===== src/rtl/cmp_pkg.sv =====
// cmp_pkg: shared constants for the bit-serial magnitude comparator.
//   IDLE/RUN                 - FSM state encodings
//   RES_EQ/RES_GT/RES_LT     - internal result encodings
//   res_to_flags()           - result -> {gt, eq, lt} one-hot flags
//   CMP_WIDTH_DEF            - default operand width
package cmp_pkg;

  localparam int unsigned CMP_WIDTH_DEF = 8;

  localparam logic [0:0] IDLE = 1'b0;
  localparam logic [0:0] RUN  = 1'b1;

  localparam logic [1:0] RES_EQ = 2'd0;
  localparam logic [1:0] RES_GT = 2'd1;
  localparam logic [1:0] RES_LT = 2'd2;

  function automatic logic [2:0] res_to_flags(input logic [1:0] res);
    logic [2:0] flags;
    case (res)
      RES_GT:  flags = 3'b100;
      RES_LT:  flags = 3'b001;
      default: flags = 3'b010;
    endcase
    return flags;
  endfunction

endpackage


===== src/rtl/cmp_bit_step.sv =====
// cmp_bit_step: one MSB-first comparison step (combinational).
//   a_bit, b_bit  - current operand bits
//   is_sign_bit   - this is the first (sign) bit examined
//   signed_mode   - operands are two's-complement
//   decided       - a difference was already found
//   prev_result   - result so far (RES_* encoding)
//   decided_next, result_next - updated decision state
module cmp_bit_step
  import cmp_pkg::*;
(
  input  logic       a_bit,
  input  logic       b_bit,
  input  logic       is_sign_bit,
  input  logic       signed_mode,
  input  logic       decided,
  input  logic [1:0] prev_result,
  output logic       decided_next,
  output logic [1:0] result_next
);

  always_comb begin
    decided_next = decided;
    result_next  = prev_result;
    if (!decided && (a_bit != b_bit)) begin
      decided_next = 1'b1;
      // A set sign bit means a negative value, so the sense flips there.
      if (a_bit ^ (is_sign_bit & signed_mode)) begin
        result_next = RES_GT;
      end else begin
        result_next = RES_LT;
      end
    end
  end

endmodule


===== src/rtl/serial_mag_compare.sv =====
// serial_mag_compare: bit-serial MSB-first magnitude comparator.
//   clk, rst_n    - clock, asynchronous active-low reset
//   start         - request a compare (accepted when ready=1)
//   a_in, b_in    - operands, sampled on the accepting edge
//   ready         - idle, able to accept start
//   done          - one-cycle pulse, gt/eq/lt valid
//   gt, eq, lt    - registered one-hot result, held until next completion
// Parameters: WIDTH (>=1), SIGNED (1 = two's-complement operands).
// Build option: define SERIAL_CMP_EARLY_EXIT_EN to finish on the first
// differing bit instead of always taking WIDTH edges.
module serial_mag_compare
  import cmp_pkg::*;
#(
  parameter int unsigned WIDTH  = CMP_WIDTH_DEF,
  parameter bit          SIGNED = 1'b0
) (
  input  logic             clk,
  input  logic             rst_n,
  input  logic             start,
  input  logic [WIDTH-1:0] a_in,
  input  logic [WIDTH-1:0] b_in,
  output logic             ready,
  output logic             done,
  output logic             gt,
  output logic             eq,
  output logic             lt
);

  localparam int unsigned    CW       = (WIDTH > 1) ? $clog2(WIDTH) : 1;
  localparam logic [CW-1:0]  CNT_LAST = CW'(WIDTH - 1);

  logic [0:0]       r_state;
  logic [WIDTH-1:0] r_a;
  logic [WIDTH-1:0] r_b;
  logic [CW-1:0]    r_cnt;
  logic             r_decided;
  logic [1:0]       r_result;
  logic             r_done;
  logic             r_gt;
  logic             r_eq;
  logic             r_lt;

  logic             w_is_sign;
  logic             w_last;
  logic             w_finish;
  logic             w_decided_next;
  logic [1:0]       w_result_next;
  logic [2:0]       w_flags;

  // Counter still holds WIDTH-1 only on the first RUN edge (the sign bit).
  assign w_is_sign = (r_cnt == CNT_LAST);
  assign w_last    = (r_cnt == '0);

  cmp_bit_step u_step (
    .a_bit        (r_a[WIDTH-1]),
    .b_bit        (r_b[WIDTH-1]),
    .is_sign_bit  (w_is_sign),
    .signed_mode  (SIGNED),
    .decided      (r_decided),
    .prev_result  (r_result),
    .decided_next (w_decided_next),
    .result_next  (w_result_next)
  );

`ifdef SERIAL_CMP_EARLY_EXIT_EN
  assign w_finish = w_last | w_decided_next;
`else
  assign w_finish = w_last;
`endif

  assign w_flags = res_to_flags(w_result_next);

  always_ff @(posedge clk or negedge rst_n) begin
    if (!rst_n) begin
      r_state   <= IDLE;
      r_a       <= '0;
      r_b       <= '0;
      r_cnt     <= '0;
      r_decided <= 1'b0;
      r_result  <= RES_EQ;
      r_done    <= 1'b0;
      r_gt      <= 1'b0;
      r_eq      <= 1'b0;
      r_lt      <= 1'b0;
    end else begin
      r_done <= 1'b0;
      case (r_state)
        IDLE: begin
          if (start) begin
            r_a       <= a_in;
            r_b       <= b_in;
            r_cnt     <= CNT_LAST;
            r_decided <= 1'b0;
            r_result  <= RES_EQ;
            r_state   <= RUN;
          end
        end
        RUN: begin
          r_a       <= r_a << 1;
          r_b       <= r_b << 1;
          r_cnt     <= r_cnt - CW'(1);
          r_decided <= w_decided_next;
          r_result  <= w_result_next;
          if (w_finish) begin
            {r_gt, r_eq, r_lt} <= w_flags;
            r_done             <= 1'b1;
            r_state            <= IDLE;
          end
        end
        default: r_state <= IDLE;
      endcase
    end
  end

  assign ready = (r_state == IDLE);
  assign done  = r_done;
  assign gt    = r_gt;
  assign eq    = r_eq;
  assign lt    = r_lt;

endmodule

===== config.mk =====
export PLATFORM = asap7
export DESIGN_NAME = serial_mag_compare
export DESIGN_NICKNAME = d
export VERILOG_FILES = /design/src/rtl/cmp_pkg.sv /design/src/rtl/cmp_bit_step.sv /design/src/rtl/serial_mag_compare.sv
export SDC_FILE = /design/constraint.sdc
export NUM_CORES = 1
export LEC_CHECK = 0
export ABC_CLOCK_PERIOD_IN_PS = 280
export BUFFER_PORTS_ARGS = -buffer_cell BUFx2_ASAP7_75t_R
export CORE_MARGIN = 1
export CORE_UTILIZATION = 40
export CORNER = WC
export CTS_CLUSTER_SIZE = 16
export DETAILED_ROUTE_END_ITERATION = 8
export GPL_TIMING_DRIVEN = 0
export PLACE_DENSITY = 0.74
export SLEW_MARGIN = 20
export SYNTH_ARGS = -nofsm -noshare
export SYNTH_HDL_FRONTEND = slang
export SYNTH_SLANG_ARGS = --single-unit

===== constraint.sdc =====
# times in ps, capacitances in fF
create_clock -name clk -period 280 [get_ports clk]
set_input_delay 0 -clock clk [delete_from_list [all_inputs] [get_ports clk]]
set_output_delay 0 -clock clk [all_outputs]
set_load 3 [all_outputs]

==> results.txt, run 1 <==
The flow ran to the end, but the final reports show violations. The final reports fail on negative setup slack. 0 antenna diodes ended up in the layout. The overall via count from detail_route was 1,635; the global router's overall resource usage was 0.0569. The core region is 50.8 µm². The clock power share was 0.099.

The type of the worst setup path was register to register. The die area was 86.5 µm². In this run the count of I/O pins placed on the die edge is 24. Synthesis inferred 27 register bits. The clock net in this run drives a total of 27 sinks.

Summed over all nets, the switching power comes to 170 µW. The logs give 0 for the remaining number of nets flagged by the antenna check after routing and 9.81 ps for the clock skew after layout. Buffers inserted during clock tree synthesis total 3. The count of port buffers added during placement was 22; the setup-violating endpoint count in the final report was 21.

The tools report the number of H-tree levels as 1. TritonCTS built the clock tree. For this design, the slowest cell found on the critical path is DFFASRHQNx1_ASAP7_75t_R.

The average wire per standard cell is 1.33 µm, and the layout overhead on the synthesized area is 40.4%. Detailed placement finished with a half-perimeter wire length of 260 µm. The required time at the worst-slack endpoint was 329 ps. The total power per unit cell area came out at 16,000 mW/mm². At the pin with the least slew margin, the transition time is 182 ps.

Share of Yosys cell area claimed by the top area cell type: 0.480. Element type at the critical path start: a register. Setup repair after global routing could not meet its margin everywhere. The remaining global-route overflow was 0.

Measured along the y axis, the die boundary spans 9.30 µm. Share of layout cells above drive strength 1: 0.517. Static leakage: 310 nW. The run gives 0 as the max-slew violation count.

The synthesized netlist occupies a cell area of 21.3 µm². The logs give 285 for the fill cell instance count of the final layout and 0.480 for the sequential share of the synthesized area. Number of violations of the max-capacitance limit: 0. The synthesis warning total is 1, and the clock transition time at the flip-flop clock pins of the worst setup and hold paths is 73 ps.

Timing analysis after detailed placement gives a worst setup slack of -16.1 ps. The first routing iteration left 12 violations. The largest single stage delay on the critical path is 114 ps. The cell sitting at the root of the clock tree is a BUFx2_ASAP7_75t_R.

The number of global-route vias before repair is 1,535, and the final clock period utilization by the worst path is 1.06. The normalized max-slew margin came out at 0.430. The fraction of power spent switching nets was 0.356; the via density per instance was 5.76. For the number of remaining DRC errors, the log shows 0. The initial standard-cell utilization of the core was 0.420; the minimum clock period was 298 ps. The first TritonRoute pass finished after 2 iterations. The setup slack of the critical path after layout is -18.1 ps. After detailed routing, the total wire length is 379 µm. Sorting the synthesized cells by area gives the leading types as DFFASRHQNx1_ASAP7_75t_R 48%, OA211x2_ASAP7_75t_R 10%, AOI21x1_ASAP7_75t_R 7.7%. The first global-routing pass estimated 648 µm of wire. The final-report hold violation count is 0.

STA classifies the critical path endpoint as a register. Walking the worst path, the cells encountered are BUFx6f -> BUFx12f -> OA211x2 -> AOI21x1. A synthesized cell averages 0.158 µm².

Final total power: 478 µW. In this run the cell area measured after placement is 25.8 µm². After the last flow step, the layout net total stands at 252.

The run gives 29.9 µm² as the post-route cell area. The tools report the internal power contribution as 308 µW. The type of the tightest min-delay check is primary input to register. The logic gate share of total power is 0.536, and the total number of placement rows is 26. The fmax is 3350 MHz, and the routability congestion estimate is 0.504. In the synthesized netlist, the number of instances is 135. Counting cells, the worst reg-to-reg path comes to 4.

Entering global routing, the biggest net connects 28 pins. Clock latency at the later pin of the worst-skew pair: 77 ps. The sequential share of power is 0.366. The largest total area in the synthesized netlist belongs to DFFASRHQNx1_ASAP7_75t_R. The worst-case IR drop observed on VDD is 4350 µV. STA puts the critical path data arrival time at 347 ps. The die is 9.30 µm wide. Along the worst hold path, the cell count comes to 5. The netlist uses 29 different library cells. In this run the deepest clock path goes through 2 buffers. The top fanout value on the critical path was 8.
## worst max-delay path, delay by kind of cell (launching register included)
family / cells / cell delay [ps]
buffers and inverters: 2 / 76
DFF: 1 / 114
AOI/OAI and AO/OA: 2 / 77
## synthesized netlist by cell type
cell type                number
BUFx2_ASAP7_75t_R             4
AO22x2_ASAP7_75t_R            1
OAI21x1_ASAP7_75t_R           1
XNOR2x1_ASAP7_75t_R           1
OR4x2_ASAP7_75t_R             1
BUFx6f_ASAP7_75t_R            4
OR3x1_ASAP7_75t_R             3
NOR2x2_ASAP7_75t_R            1
TIEHIx1_ASAP7_75t_R           1
BUFx4f_ASAP7_75t_R            1
AO21x1_ASAP7_75t_R            3
OA31x2_ASAP7_75t_R            2
BUFx3_ASAP7_75t_R             2
OA211x2_ASAP7_75t_R          19
AND3x1_ASAP7_75t_R            2
AND4x1_ASAP7_75t_R            3
NAND2x1_ASAP7_75t_R          16
INVx4_ASAP7_75t_R             1
XNOR2x2_ASAP7_75t_R           1
AND2x2_ASAP7_75t_R            3
DFFASRHQNx1_ASAP7_75t_R      27
AOI21x1_ASAP7_75t_R          14
OA21x2_ASAP7_75t_R            2
OR2x2_ASAP7_75t_R             2
INVx1_ASAP7_75t_R            11
NOR2x1_ASAP7_75t_R            2
INVx2_ASAP7_75t_R             3
AO31x2_ASAP7_75t_R            2
AO221x1_ASAP7_75t_R           2
## logic make-up (layout without fill, tap and decap cells)
logic type                Yosys count  after routing  share of synthesized area
AOI/OAI and AO/OA                  46             46                      0.271
xor gates and xnor gates            2              2                     0.0157
buffers and inverters              26             97                     0.0896
DFF                                27             27                      0.480
other                               1             27                    0.00205
and+or+nand+nor                    33             33                      0.142
## sequential cells by signal (all words and copies together) (netlist names)
register   count
eq             1
r_decided      1
r_result       2
r_b            8
done           1
r_state        1
lt             1
gt             1
r_cnt          3
r_a            8
## power groups by stage
| stage | registers, mW | logic [mW] | clock network [mW] |
|---|---|---|---|
| detailed placement | 0.180 | 0.218 | 0 |
| floorplan | 0.177 | 0.188 | 0 |
| global placement | 0.180 | 0.216 | 0 |
| global route | 0.178 | 0.268 | 0.0503 |
| CTS | 0.175 | 0.251 | 0.0478 |
| finish | 0.175 | 0.256 | 0.0471 |
## repair_timing
item | 4_1_cts | 5_1_grt
gates cloned | 1 | 1
resized for setup | 4 | 3
pin swaps | 4 | 9
hold buffers | 36 | 0
setup buffers | 7 | 0
endpoints found under the hold margin | 47 | 0
setup endpoints to repair | 22 | 22
## final cells by class
class                      instances  area (µm²)  area share
buffer                            11        1.68      0.0560
clock buffer                       4       0.423      0.0141
inverter                          15       0.787      0.0263
multi-input combinational         81        9.13       0.305
sequential                        27        10.2       0.342
tap                               52        1.52      0.0507
tie                               27        1.18      0.0395
timing repair buffer              67        4.97       0.166
## per-layer routing
layer	global-route usage	vias up	routed length, µm
M1	-	630	-
M2	0.128	912	154
M3	0.114	85	184
M4	0.0253	8	35
M5	0.00881	0	4
M6	0	0	0
M7	0	-	0
## path summary, 6_finish.rpt
| check | startpoint | endpoint | slack, ps |
|---|---|---|---|
| min in group asynchronous | rst_n | done$_DFF_PN0_ | 9 |
| max in group asynchronous | rst_n | r_b[6]$_DFFE_PN0P_ | 220 |
| setup reg to reg | r_state$_DFF_PN0_ | r_a[4]$_DFFE_PN0P_ | -18 |
| hold reg to reg | r_b[6]$_DFFE_PN0P_ | r_b[7]$_DFFE_PN0P_ | 72 |
| hold / removal | a_in[4] | r_a[4]$_DFFE_PN0P_ | 4 |
| setup / recovery | r_state$_DFF_PN0_ | r_a[4]$_DFFE_PN0P_ | -18 |
## layout by cell type, fill, tap and decap left out, types with 2 or more instances in the layout
| cell | count |
|---|---|
| AND2x2_ASAP7_75t_R | 3 |
| AND3x1_ASAP7_75t_R | 2 |
| AND4x1_ASAP7_75t_R | 3 |
| AO21x1_ASAP7_75t_R | 3 |
| AO221x1_ASAP7_75t_R | 2 |
| AO31x2_ASAP7_75t_R | 2 |
| AOI21x1_ASAP7_75t_R | 14 |
| BUFx12f_ASAP7_75t_R | 3 |
| BUFx2_ASAP7_75t_R | 71 |
| BUFx4f_ASAP7_75t_R | 2 |
| BUFx6f_ASAP7_75t_R | 4 |
| DFFASRHQNx1_ASAP7_75t_R | 27 |
| INVx1_ASAP7_75t_R | 11 |
| INVx2_ASAP7_75t_R | 2 |
| NAND2x1_ASAP7_75t_R | 16 |
| NOR2x1_ASAP7_75t_R | 2 |
| OA211x2_ASAP7_75t_R | 19 |
| OA21x2_ASAP7_75t_R | 2 |
| OA31x2_ASAP7_75t_R | 2 |
| OR2x2_ASAP7_75t_R | 2 |
| OR3x1_ASAP7_75t_R | 3 |
| TIEHIx1_ASAP7_75t_R | 27 |
## per-stage QoR
stage	cells	hold WS, ps	utilization	setup TNS, ps
2_1_floorplan	161	-28.2	-	-526
6_report	284	3.86	0.589	-252
5_1_grt	284	0.978	0.589	-454
4_1_cts	283	2.49	0.586	-236
3_5_place_dp	235	42.3	0.509	-199
3_3_place_gp	235	43.0	0.509	-178
Note: power is estimated with default switching activity, not from simulation.
==> inputs of run 2 (changes only) <==
--- a/config.mk
+++ b/config.mk
@@ -7,6 +7,7 @@
 export LEC_CHECK = 0
 export ABC_CLOCK_PERIOD_IN_PS = 280
 export BUFFER_PORTS_ARGS = -buffer_cell BUFx2_ASAP7_75t_R
+export CORE_ASPECT_RATIO = 1.75
 export CORE_MARGIN = 1
 export CORE_UTILIZATION = 40
 export CORNER = WC
==> run 2 against run 1 <==
Effect of this change: the run still ends with negative setup slack unresolved; sequential share of layout area decreased by 0.25 points; count of clock-buffer cells in the layout fell by 1; non-clock buffer count rose by 1; first-iteration DRC count rose to 2.9 times the previous value; sequential cell count is the same; design area is 0.73% higher; clock skew decreased by 0.50 ps; fmax shrank 0.30%; final cell count increased by 6.7%; largest power group unchanged; highest routed layer unchanged.
==> results.txt, run 2 (synthesis gave the netlist of run 1 again) <==
The logs give 351 ps (was 347 ps) for the critical path data arrival time and 0.380 (was 0.366) for the sequential share of power. The internal power contribution is 288 µW (was 308 µW), and the total power per unit cell area is 15,200 mW/mm² (was 16,000 mW/mm²). The count of port buffers added during placement was 22 (unchanged). The type of the tightest min-delay check was primary input to register (unchanged). The final-report hold violation count was 0 (unchanged). For the fmax, the log shows 3340 MHz (was 3350 MHz).

The cell type of the slowest stage on the worst timing path is DFFASRHQNx1_ASAP7_75t_R (unchanged). Leading cell types in the layout, fill and taps excluded: 72 x BUFx2_ASAP7_75t_R, 27 x DFFASRHQNx1_ASAP7_75t_R, 27 x TIEHIx1_ASAP7_75t_R, 19 x OA211x2_ASAP7_75t_R, 16 x NAND2x1_ASAP7_75t_R (was 71 x BUFx2_ASAP7_75t_R, 27 x DFFASRHQNx1_ASAP7_75t_R, 27 x TIEHIx1_ASAP7_75t_R, 19 x OA211x2_ASAP7_75t_R, 16 x NAND2x1_ASAP7_75t_R). The run gives 253 (was 252) as the number of nets at the end of the flow. The element type at the critical path start is a register (unchanged). The clock skew after layout came out at 9.30 ps (was 9.81 ps). Cells traversed along the worst timing path: BUFx6f -> BUFx6f -> OA211x2 -> AOI21x1 (was BUFx6f -> BUFx12f -> OA211x2 -> AOI21x1). The average wire per standard cell came out at 1.29 µm (was 1.33 µm). The fraction of power spent switching nets is 0.369 (was 0.356). The most numerous cell type found on the critical path is BUFx6f_ASAP7_75t_R.

The worst-case vdd ir drop was 7420 µV (was 4350 µV); the total number of placement rows was 35 (was 26). The logs give 658 µm (was 648 µm) for the wire length of the first global-routing pass and 0 (unchanged) for the number of violations of the max-capacitance limit. The logs give 0.084 (was 0.099) for the clock power share and 0.0568 (was 0.0569) for the global router's overall resource usage. Failing checks: negative setup slack (unchanged). The run gives 51.5 µm² (was 50.8 µm²) as the core region area. The most common cell after layout, fill and taps aside was BUFx2_ASAP7_75t_R (unchanged).

The horizontal die dimension came out at 7.52 µm (was 9.30 µm). The clock latency at the later pin of the worst-skew pair is 78 ps (was 77 ps), and the die area is 87.6 µm² (was 86.5 µm²). Share of layout cells above drive strength 1: 0.519 (was 0.517).

The total negative slack for setup checks came out at -249 ps (was -252 ps). The number of optimization iterations in the first detailed-route pass is 3 (was 2), and the layout overhead on the synthesized area is 41.4% (was 40.4%). The run finished, with violations left. The clock buffer count from CTS is 3 (unchanged), and the post-detailed-placement half-perimeter wirelength is 276 µm (was 260 µm). The type of the worst setup path is register to register (unchanged). The final total power is 457 µW (was 478 µW), and the number of remaining DRC errors is 0 (unchanged).

TritonCTS built the clock tree. The net switching component of the power was 169 µW (was 170 µW); the logic gate share of total power was 0.537 (was 0.536). The setup slack of the critical path after layout was -19.0 ps (was -18.1 ps); the setup-violating endpoint count in the final report was 19 (was 21).

The run gives 1 (unchanged) as the number of H-tree levels. The critical path's largest stage delay came out at 115 ps (was 114 ps). The routability congestion estimate was 0.490 (was 0.504); the normalized max-slew margin was 0.438 (was 0.430). For the remaining number of nets flagged by the antenna check after routing, the log shows 0 (unchanged).

The number of buffers on the longest clock path is 2 (unchanged), and the die height is 11.7 µm (was 9.30 µm). The clock sink total is 27 (unchanged), and the minimum clock period is 299 ps (was 298 ps). The max-slew violation count was 0 (unchanged); the number of placed I/O pins was 24 (unchanged). The final clock period utilization by the worst path was 1.07 (was 1.06); the via density per instance was 5.31 (was 5.76). The logs give 1,610 (was 1,635) for the overall via count from detail_route and 0 (unchanged) for the remaining global-route overflow. Transition at the pin with the smallest max-transition slack: 180 ps (was 182 ps). Setup repair after global routing could not meet its margin everywhere. The run gives 1.06 ps (was 3.86 ps) as the worst-case hold slack. The cell count after placement is 253 (was 235). Buffer cell driving the clock tree root: BUFx2_ASAP7_75t_R (unchanged).

Total length of routed wires: 392 µm (was 379 µm). The logs give 0 (unchanged) for the number of inserted diodes and 332 ps (was 329 ps) for the required time at the worst-slack endpoint. The static leakage was 294 nW (was 310 nW). The tools report the number of global-route vias before repair as 1,616 (was 1,535). Clock transition time at the flip-flop clock pins of the worst setup and hold paths: 72 ps (was 73 ps). The top fanout value on the critical path was 10 (was 8).

The logs give 28 (unchanged) for the maximum number of pins on one net before global-route repair and -15.0 ps (was -16.1 ps) for the post-placement setup slack. The run gives 0.414 (was 0.420) as the initial standard-cell utilization of the core. The iteration-0 DRC count of the detailed router is 35 (was 12). Largest registers: r_a: 8 flops, r_b: 8 flops, r_cnt: 3 flops (unchanged). The endpoint type of the worst setup path was a register (unchanged). The tools report the non-filler instance count after layout as 303 (was 284).
==> run 2: changes by cell type in the layout (fill, tap and decap cells not counted) <==
cell                 before  now
BUFx10_ASAP7_75t_R        1    0
INVx4_ASAP7_75t_R         1    2
AND2x4_ASAP7_75t_R        0    1
BUFx12f_ASAP7_75t_R       3    1
BUFx4f_ASAP7_75t_R        2    1
BUFx2_ASAP7_75t_R        71   72
BUFx3_ASAP7_75t_R         1    3
AND2x2_ASAP7_75t_R        3    2
BUFx6f_ASAP7_75t_R        4    5
==> run 2: repair_timing <==
| item | CTS | global route |
|---|---|---|
| pin swaps | 0 | 1 |
| gates cloned | 0 | 0 |
| endpoints found under the setup margin | 22 | 21 |
| gates resized for setup | 2 | 0 |
| setup buffers | 7 | 0 |
| endpoints found under the hold margin | 47 | 0 |
| hold buffers | 39 | 0 |
==> run 2: metrics by stage <==
step | util | area (µm²)
6_report | 0.585 | 30.1
5_1_grt | 0.585 | 30.1
4_1_cts | 0.585 | 30.1
3_5_place_dp | 0.511 | 26.4
3_3_place_gp | 0.511 | 26.4
2_1_floorplan | - | 22.7
==> run 2: worst paths after layout <==
| path | start | end | slack [ps] | cells after the start |
|---|---|---|---|---|
| max in group asynchronous | rst_n | r_b[0]$_DFFE_PN0P_ | 222 | 4 |
| worst min-delay path | start | r_state$_DFF_PN0_ | 1 | 5 |
| worst max register to register | r_state$_DFF_PN0_ | r_a[2]$_DFFE_PN0P_ | -19 | 4 |
| worst min register to register | r_b[3]$_DFFE_PN0P_ | r_b[4]$_DFFE_PN0P_ | 72 | 1 |
| worst max-delay path | r_state$_DFF_PN0_ | r_a[2]$_DFFE_PN0P_ | -19 | 4 |
| min in group asynchronous | rst_n | lt$_DFFE_PN0P_ | 11 | 4 |
==> run 2: per-layer routing <==
layer / vias to the layer above / track usage / routed length [µm]
M6: 0 / 0 / 0
M4: 16 / 0.0135 / 22
M3: 62 / 0.138 / 225
M5: 0 / 0.0209 / 17
M7: - / 0 / 0
M2: 899 / 0.0997 / 127
M1: 633 / - / -
==> run 2: worst max-delay path, delay by kind of cell, from the launching register on <==
family	cells	cell delay, ps
AO/OA/AOI/OAI	2	80
buffers and inverters	2	77
flip-flops	1	115
==> run 2: power groups by stage <==
stage                     clock, mW  sequential [mW]  combinational [mW]
after floorplan                   0            0.177               0.188
after global routing         0.0410            0.176               0.257
final                        0.0383            0.173               0.245
after detailed placement          0            0.180               0.218
after CTS                    0.0391            0.173               0.246
after global placement            0            0.180               0.216
==> run 2: layout make-up <==
class / count / area [µm²]
multi-input cells: 81 / 9.19
plain buffers: 11 / 1.41
clock inverters: 1 / 0.0875
tie cells: 27 / 1.18
repair buffers: 68 / 4.99
well taps: 70 / 2.04
clock buffers: 3 / 0.219
fillers: 253 / 21.4
flip-flops and latches: 27 / 10.2
inverters: 15 / 0.787
==> inputs of run 3 (changes only) <==
--- a/config.mk
+++ b/config.mk
@@ -5,16 +5,17 @@
 export SDC_FILE = /design/constraint.sdc
 export NUM_CORES = 1
 export LEC_CHECK = 0
+export ABC_AREA = 1
 export ABC_CLOCK_PERIOD_IN_PS = 280
 export BUFFER_PORTS_ARGS = -buffer_cell BUFx2_ASAP7_75t_R
 export CORE_ASPECT_RATIO = 1.75
 export CORE_MARGIN = 1
-export CORE_UTILIZATION = 40
+export CORE_UTILIZATION = 50
 export CORNER = WC
 export CTS_CLUSTER_SIZE = 16
 export DETAILED_ROUTE_END_ITERATION = 8
 export GPL_TIMING_DRIVEN = 0
-export PLACE_DENSITY = 0.74
+export PLACE_DENSITY = 0.87
 export SLEW_MARGIN = 20
 export SYNTH_ARGS = -nofsm -noshare
 export SYNTH_HDL_FRONTEND = slang
==> run 3 against run 2 <==
Effect of this change: critical endpoint is now gt$_DFFE_PN0P_; synthesized cell count is 8.1% lower; the flow still finishes with violations (negative setup slack); sequential cell count is the same; final cell count down 2.3%; largest power group unchanged; worst setup slack got worse by 33 ps.
==> results.txt, run 3 <==
TritonCTS built the clock tree. The static leakage was 334 nW (was 294 nW); the share of Yosys cell area claimed by the top area cell type was 0.540 (was 0.480). The leading cell type by number of instances after synthesis was DFFASRHQNx1_ASAP7_75t_R (unchanged).

The global router's overall resource usage came out at 0.0875 (was 0.0568). The logs give 0 (unchanged) for the number of inserted diodes and 2 (unchanged) for the number of buffers on the longest clock path. Failing checks: negative setup slack (unchanged). The post-synthesis sequential element count works out to 27 (unchanged). The async set-reset flop share out of synthesis works out to 1.00 (unchanged). The count of port buffers added during placement came out at 23 (was 22).

The number of H-tree levels was 1 (unchanged). Worst-case vdd ir drop: 6210 µV (was 7420 µV). For the final-report hold violation count, the log shows 0 (unchanged). The core region area is 35.9 µm² (was 51.5 µm²), and the remaining global-route overflow is 0 (unchanged). The buffer cell driving the clock tree root was BUFx2_ASAP7_75t_R (unchanged).

The post-route cell area is 29.7 µm² (was 30.1 µm²). The setup-violating endpoint count in the final report was 25 (was 19); the summed instance area of the synthesized netlist was 18.9 µm² (was 21.3 µm²). The remaining number of nets flagged by the antenna check after routing is 0 (unchanged). Cell area reported after detailed placement: 23.5 µm² (was 26.4 µm²). The tools report the element type at the critical path start as a register (unchanged). For the required time at the worst-slack endpoint, the log shows 330 ps (was 332 ps). Cells traversed along the worst timing path: BUFx3 -> XOR2x2 -> NAND2x1 -> AOI21x1 -> OAI21x1 -> AND2x2 (was BUFx6f -> BUFx6f -> OA211x2 -> AOI21x1). The tools report the endpoint type of the worst setup path as a register (unchanged). The setup slack of the critical path after layout was -51.5 ps (was -19.0 ps); the sequential share of the synthesized area was 0.540 (was 0.480). The average wire per standard cell was 1.63 µm (was 1.29 µm). The clock transition time at the flip-flop clock pins of the worst setup and hold paths was 68 ps (was 72 ps). Leading cell types in the layout, fill and taps excluded: 76 x BUFx2_ASAP7_75t_R, 27 x DFFASRHQNx1_ASAP7_75t_R, 27 x TIEHIx1_ASAP7_75t_R, 25 x INVx1_ASAP7_75t_R (was 72 x BUFx2_ASAP7_75t_R, 27 x DFFASRHQNx1_ASAP7_75t_R, 27 x TIEHIx1_ASAP7_75t_R, 19 x OA211x2_ASAP7_75t_R, 16 x NAND2x1_ASAP7_75t_R).

The transition at the pin with the smallest max-transition slack is 185 ps (was 180 ps). The number of placed I/O pins is 24 (unchanged). The type of the tightest min-delay check is primary input to asynchronous set/reset pin (was primary input to register). Biggest area contributors in the synthesized netlist: DFFASRHQNx1_ASAP7_75t_R 54%, AO22x1_ASAP7_75t_R 10%, AO21x1_ASAP7_75t_R 7.4% (was DFFASRHQNx1_ASAP7_75t_R 48%, OA211x2_ASAP7_75t_R 10%, AOI21x1_ASAP7_75t_R 7.7%).

The cell type of the slowest stage on the worst timing path is DFFASRHQNx1_ASAP7_75t_R (unchanged). The die height works out to 10.1 µm (was 11.7 µm). The minimum clock period was 332 ps (was 299 ps); the normalized max-slew margin was 0.422 (was 0.438).

The layout overhead on the synthesized area was 56.8% (was 41.4%). For the fill cell instance count of the final layout, the log shows 132 (was 253). The routability congestion estimate is 0.515 (was 0.490). The synthesis warning total was 1 (unchanged). Setup repair after global routing could not meet its margin everywhere. The run finished, with violations left. The average instance area after synthesis came out at 0.153 µm² (was 0.158 µm²). The leading area contributor after synthesis was DFFASRHQNx1_ASAP7_75t_R (unchanged). The total number of placement rows was 29 (was 35); the number of global-route vias before repair was 1,606 (was 1,616). The post-detailed-placement half-perimeter wirelength is 265 µm (was 276 µm), and the fmax is 3020 MHz (was 3340 MHz). The tools report the number of optimization iterations in the first detailed-route pass as 3 (unchanged).

The clock buffer count from CTS is 3 (unchanged), and the total power per unit cell area is 15,000 mW/mm² (was 15,200 mW/mm²). The beginning of the critical path is r_a[7]$_DFFE_PN0P_ (was r_state$_DFF_PN0_). The critical path's largest stage delay is 125 ps (was 115 ps), and the clock sink total is 27 (unchanged).

The number of nets at the end of the flow was 258 (was 253). The via density per instance was 5.53 (was 5.31). The share of layout cells above drive strength 1 was 0.504 (was 0.519); the wire length of the first global-routing pass was 736 µm (was 658 µm). The horizontal die dimension works out to 6.65 µm (was 7.52 µm).

The tools report the critical path data arrival time as 382 ps (was 351 ps). Largest registers: r_a: 8 flops, r_b: 8 flops, r_cnt: 3 flops (unchanged). For the number of remaining DRC errors, the log shows 0 (unchanged). The overall via count from detail_route came out at 1,637 (was 1,610).

The top fanout value on the critical path was 3 (was 10); the total negative slack for setup checks was -891 ps (was -249 ps). The most common cell after layout, fill and taps aside is BUFx2_ASAP7_75t_R (unchanged). The type of the worst setup path is register to register (unchanged). The max-slew violation count was 0 (unchanged); the total length of routed wires was 482 µm (was 392 µm). The tools report the clock latency at the later pin of the worst-skew pair as 75 ps (was 78 ps). The tools report the iteration-0 DRC count of the detailed router as 66 (was 35). The initial standard-cell utilization of the core is 0.527 (was 0.414). Die area: 67.5 µm² (was 87.6 µm²). The tools report the number of violations of the max-capacitance limit as 0 (unchanged).

For the number of unique standard cell types used by synthesis, the log shows 23 (was 29). Most frequent cells after synthesis: 27 x DFFASRHQNx1_ASAP7_75t_R, 25 x INVx1_ASAP7_75t_R, 16 x AO21x1_ASAP7_75t_R, 15 x AO22x1_ASAP7_75t_R, 6 x NAND2x1_ASAP7_75t_R (was 27 x DFFASRHQNx1_ASAP7_75t_R, 19 x OA211x2_ASAP7_75t_R, 16 x NAND2x1_ASAP7_75t_R, 14 x AOI21x1_ASAP7_75t_R, 11 x INVx1_ASAP7_75t_R). The clock skew after layout was 7.88 ps (was 9.30 ps); the maximum number of pins on one net before global-route repair was 28 (unchanged). The tools report the launch instance of the worst register-to-register path as r_a[7]$_DFFE_PN0P_ (was r_state$_DFF_PN0_).

The prevailing post-synth register cell is DFFASRHQNx1_ASAP7_75t_R (unchanged). The gate count after technology mapping is 124 (was 135), and the final clock period utilization by the worst path is 1.18 (was 1.07).
==> run 3: cell count changes in the layout (fill, tap and decap cells not counted), moves of 10 or more <==
cell	change
AO21x1_ASAP7_75t_R	+13
AO22x2_ASAP7_75t_R	+15
AOI21x1_ASAP7_75t_R	-10
INVx1_ASAP7_75t_R	+14
NAND2x1_ASAP7_75t_R	-10
OA211x2_ASAP7_75t_R	-19
==> run 3: cell families (layout without fill, tap and decap cells) <==
family	Yosys count	after routing	synth area share
flip-flops	27	27	0.540
AO/OA/AOI/OAI	46	46	0.277
other	1	27	0.00231
XOR/XNOR	1	1	0.00847
buffers and inverters	35	123	0.103
AND/OR/NAND/NOR	14	14	0.0685
==> run 3: final cells by class <==
cell class	count	area, µm²	share of cell area
repair buffers	85	7.09	0.239
flip-flops and latches	27	10.2	0.345
tie cells	27	1.18	0.0398
inverters	29	1.37	0.0461
multi-input cells	61	7.00	0.236
plain buffers	5	0.846	0.0285
well taps	58	1.69	0.0569
clock buffers	4	0.292	0.00982
==> run 3: where the power goes <==
| group | total [mW] | switching (mW) | internal [mW] |
|---|---|---|---|
| Sequential | 0.155 | 0.0226 | 0.132 |
| Combinational | 0.253 | 0.119 | 0.133 |
| Clock | 0.0369 | 0.0255 | 0.0114 |
==> run 3: path summary, 6_finish.rpt <==
path | to | slack [ps] | cells after the start
max in group asynchronous | r_result[1]$_DFFE_PN0P_ | 218 | 4
max reg2reg | gt$_DFFE_PN0P_ | -52 | 6
min reg2reg | lt$_DFFE_PN0P_ | 81 | 1
min | r_cnt[2]$_DFFE_PN0P_ | 11 | 4
max | gt$_DFFE_PN0P_ | -52 | 6
min in group clk | r_decided$_DFFE_PN0P_ | 20 | 5
==> run 3: metrics by stage <==
stage	utilization	instances	setup slack, ps	total power, mW	hold slack, ps
after floorplan	-	150	-47.7	0.306	-28.2
after global placement	0.655	231	-51.5	0.333	35.4
after detailed placement	0.655	231	-56.2	0.338	35.8
after CTS	0.806	293	-48.0	0.420	0.863
after global routing	0.826	296	-62.2	0.457	14.4
final	0.826	296	-51.5	0.444	10.9
==> run 3: worst max-delay path: cells and delay by family (launching register included) <==
kind	cells	cell delay [ps]
buf+inv	1	42
simple gates	2	53
compound gates	2	47
flops	1	125
xor+xnor	1	40
==> run 3: layer usage <==
| metal | wire length [µm] | part of all wire | track usage | vias up |
|---|---|---|---|---|
| M1 | - | - | - | 607 |
| M2 | 140 | 0.29 | 0.161 | 887 |
| M3 | 280 | 0.58 | 0.212 | 122 |
| M4 | 42 | 0.087 | 0.0206 | 21 |
| M5 | 18 | 0.037 | 0.0249 | 0 |
| M6 | 0 | 0 | 0 | 0 |
| M7 | 0 | 0 | 0 | - |
==> run 3: timing repair <==
| item | CTS | global route |
|---|---|---|
| endpoints found under the hold margin | 45 | 1 |
| endpoints found under the setup margin | 26 | 27 |
| setup buffers | 11 | 2 |
| pin swaps | 15 | 9 |
| gates resized for setup | 23 | 15 |
| cloned | 2 | 1 |
| hold buffers | 45 | 1 |
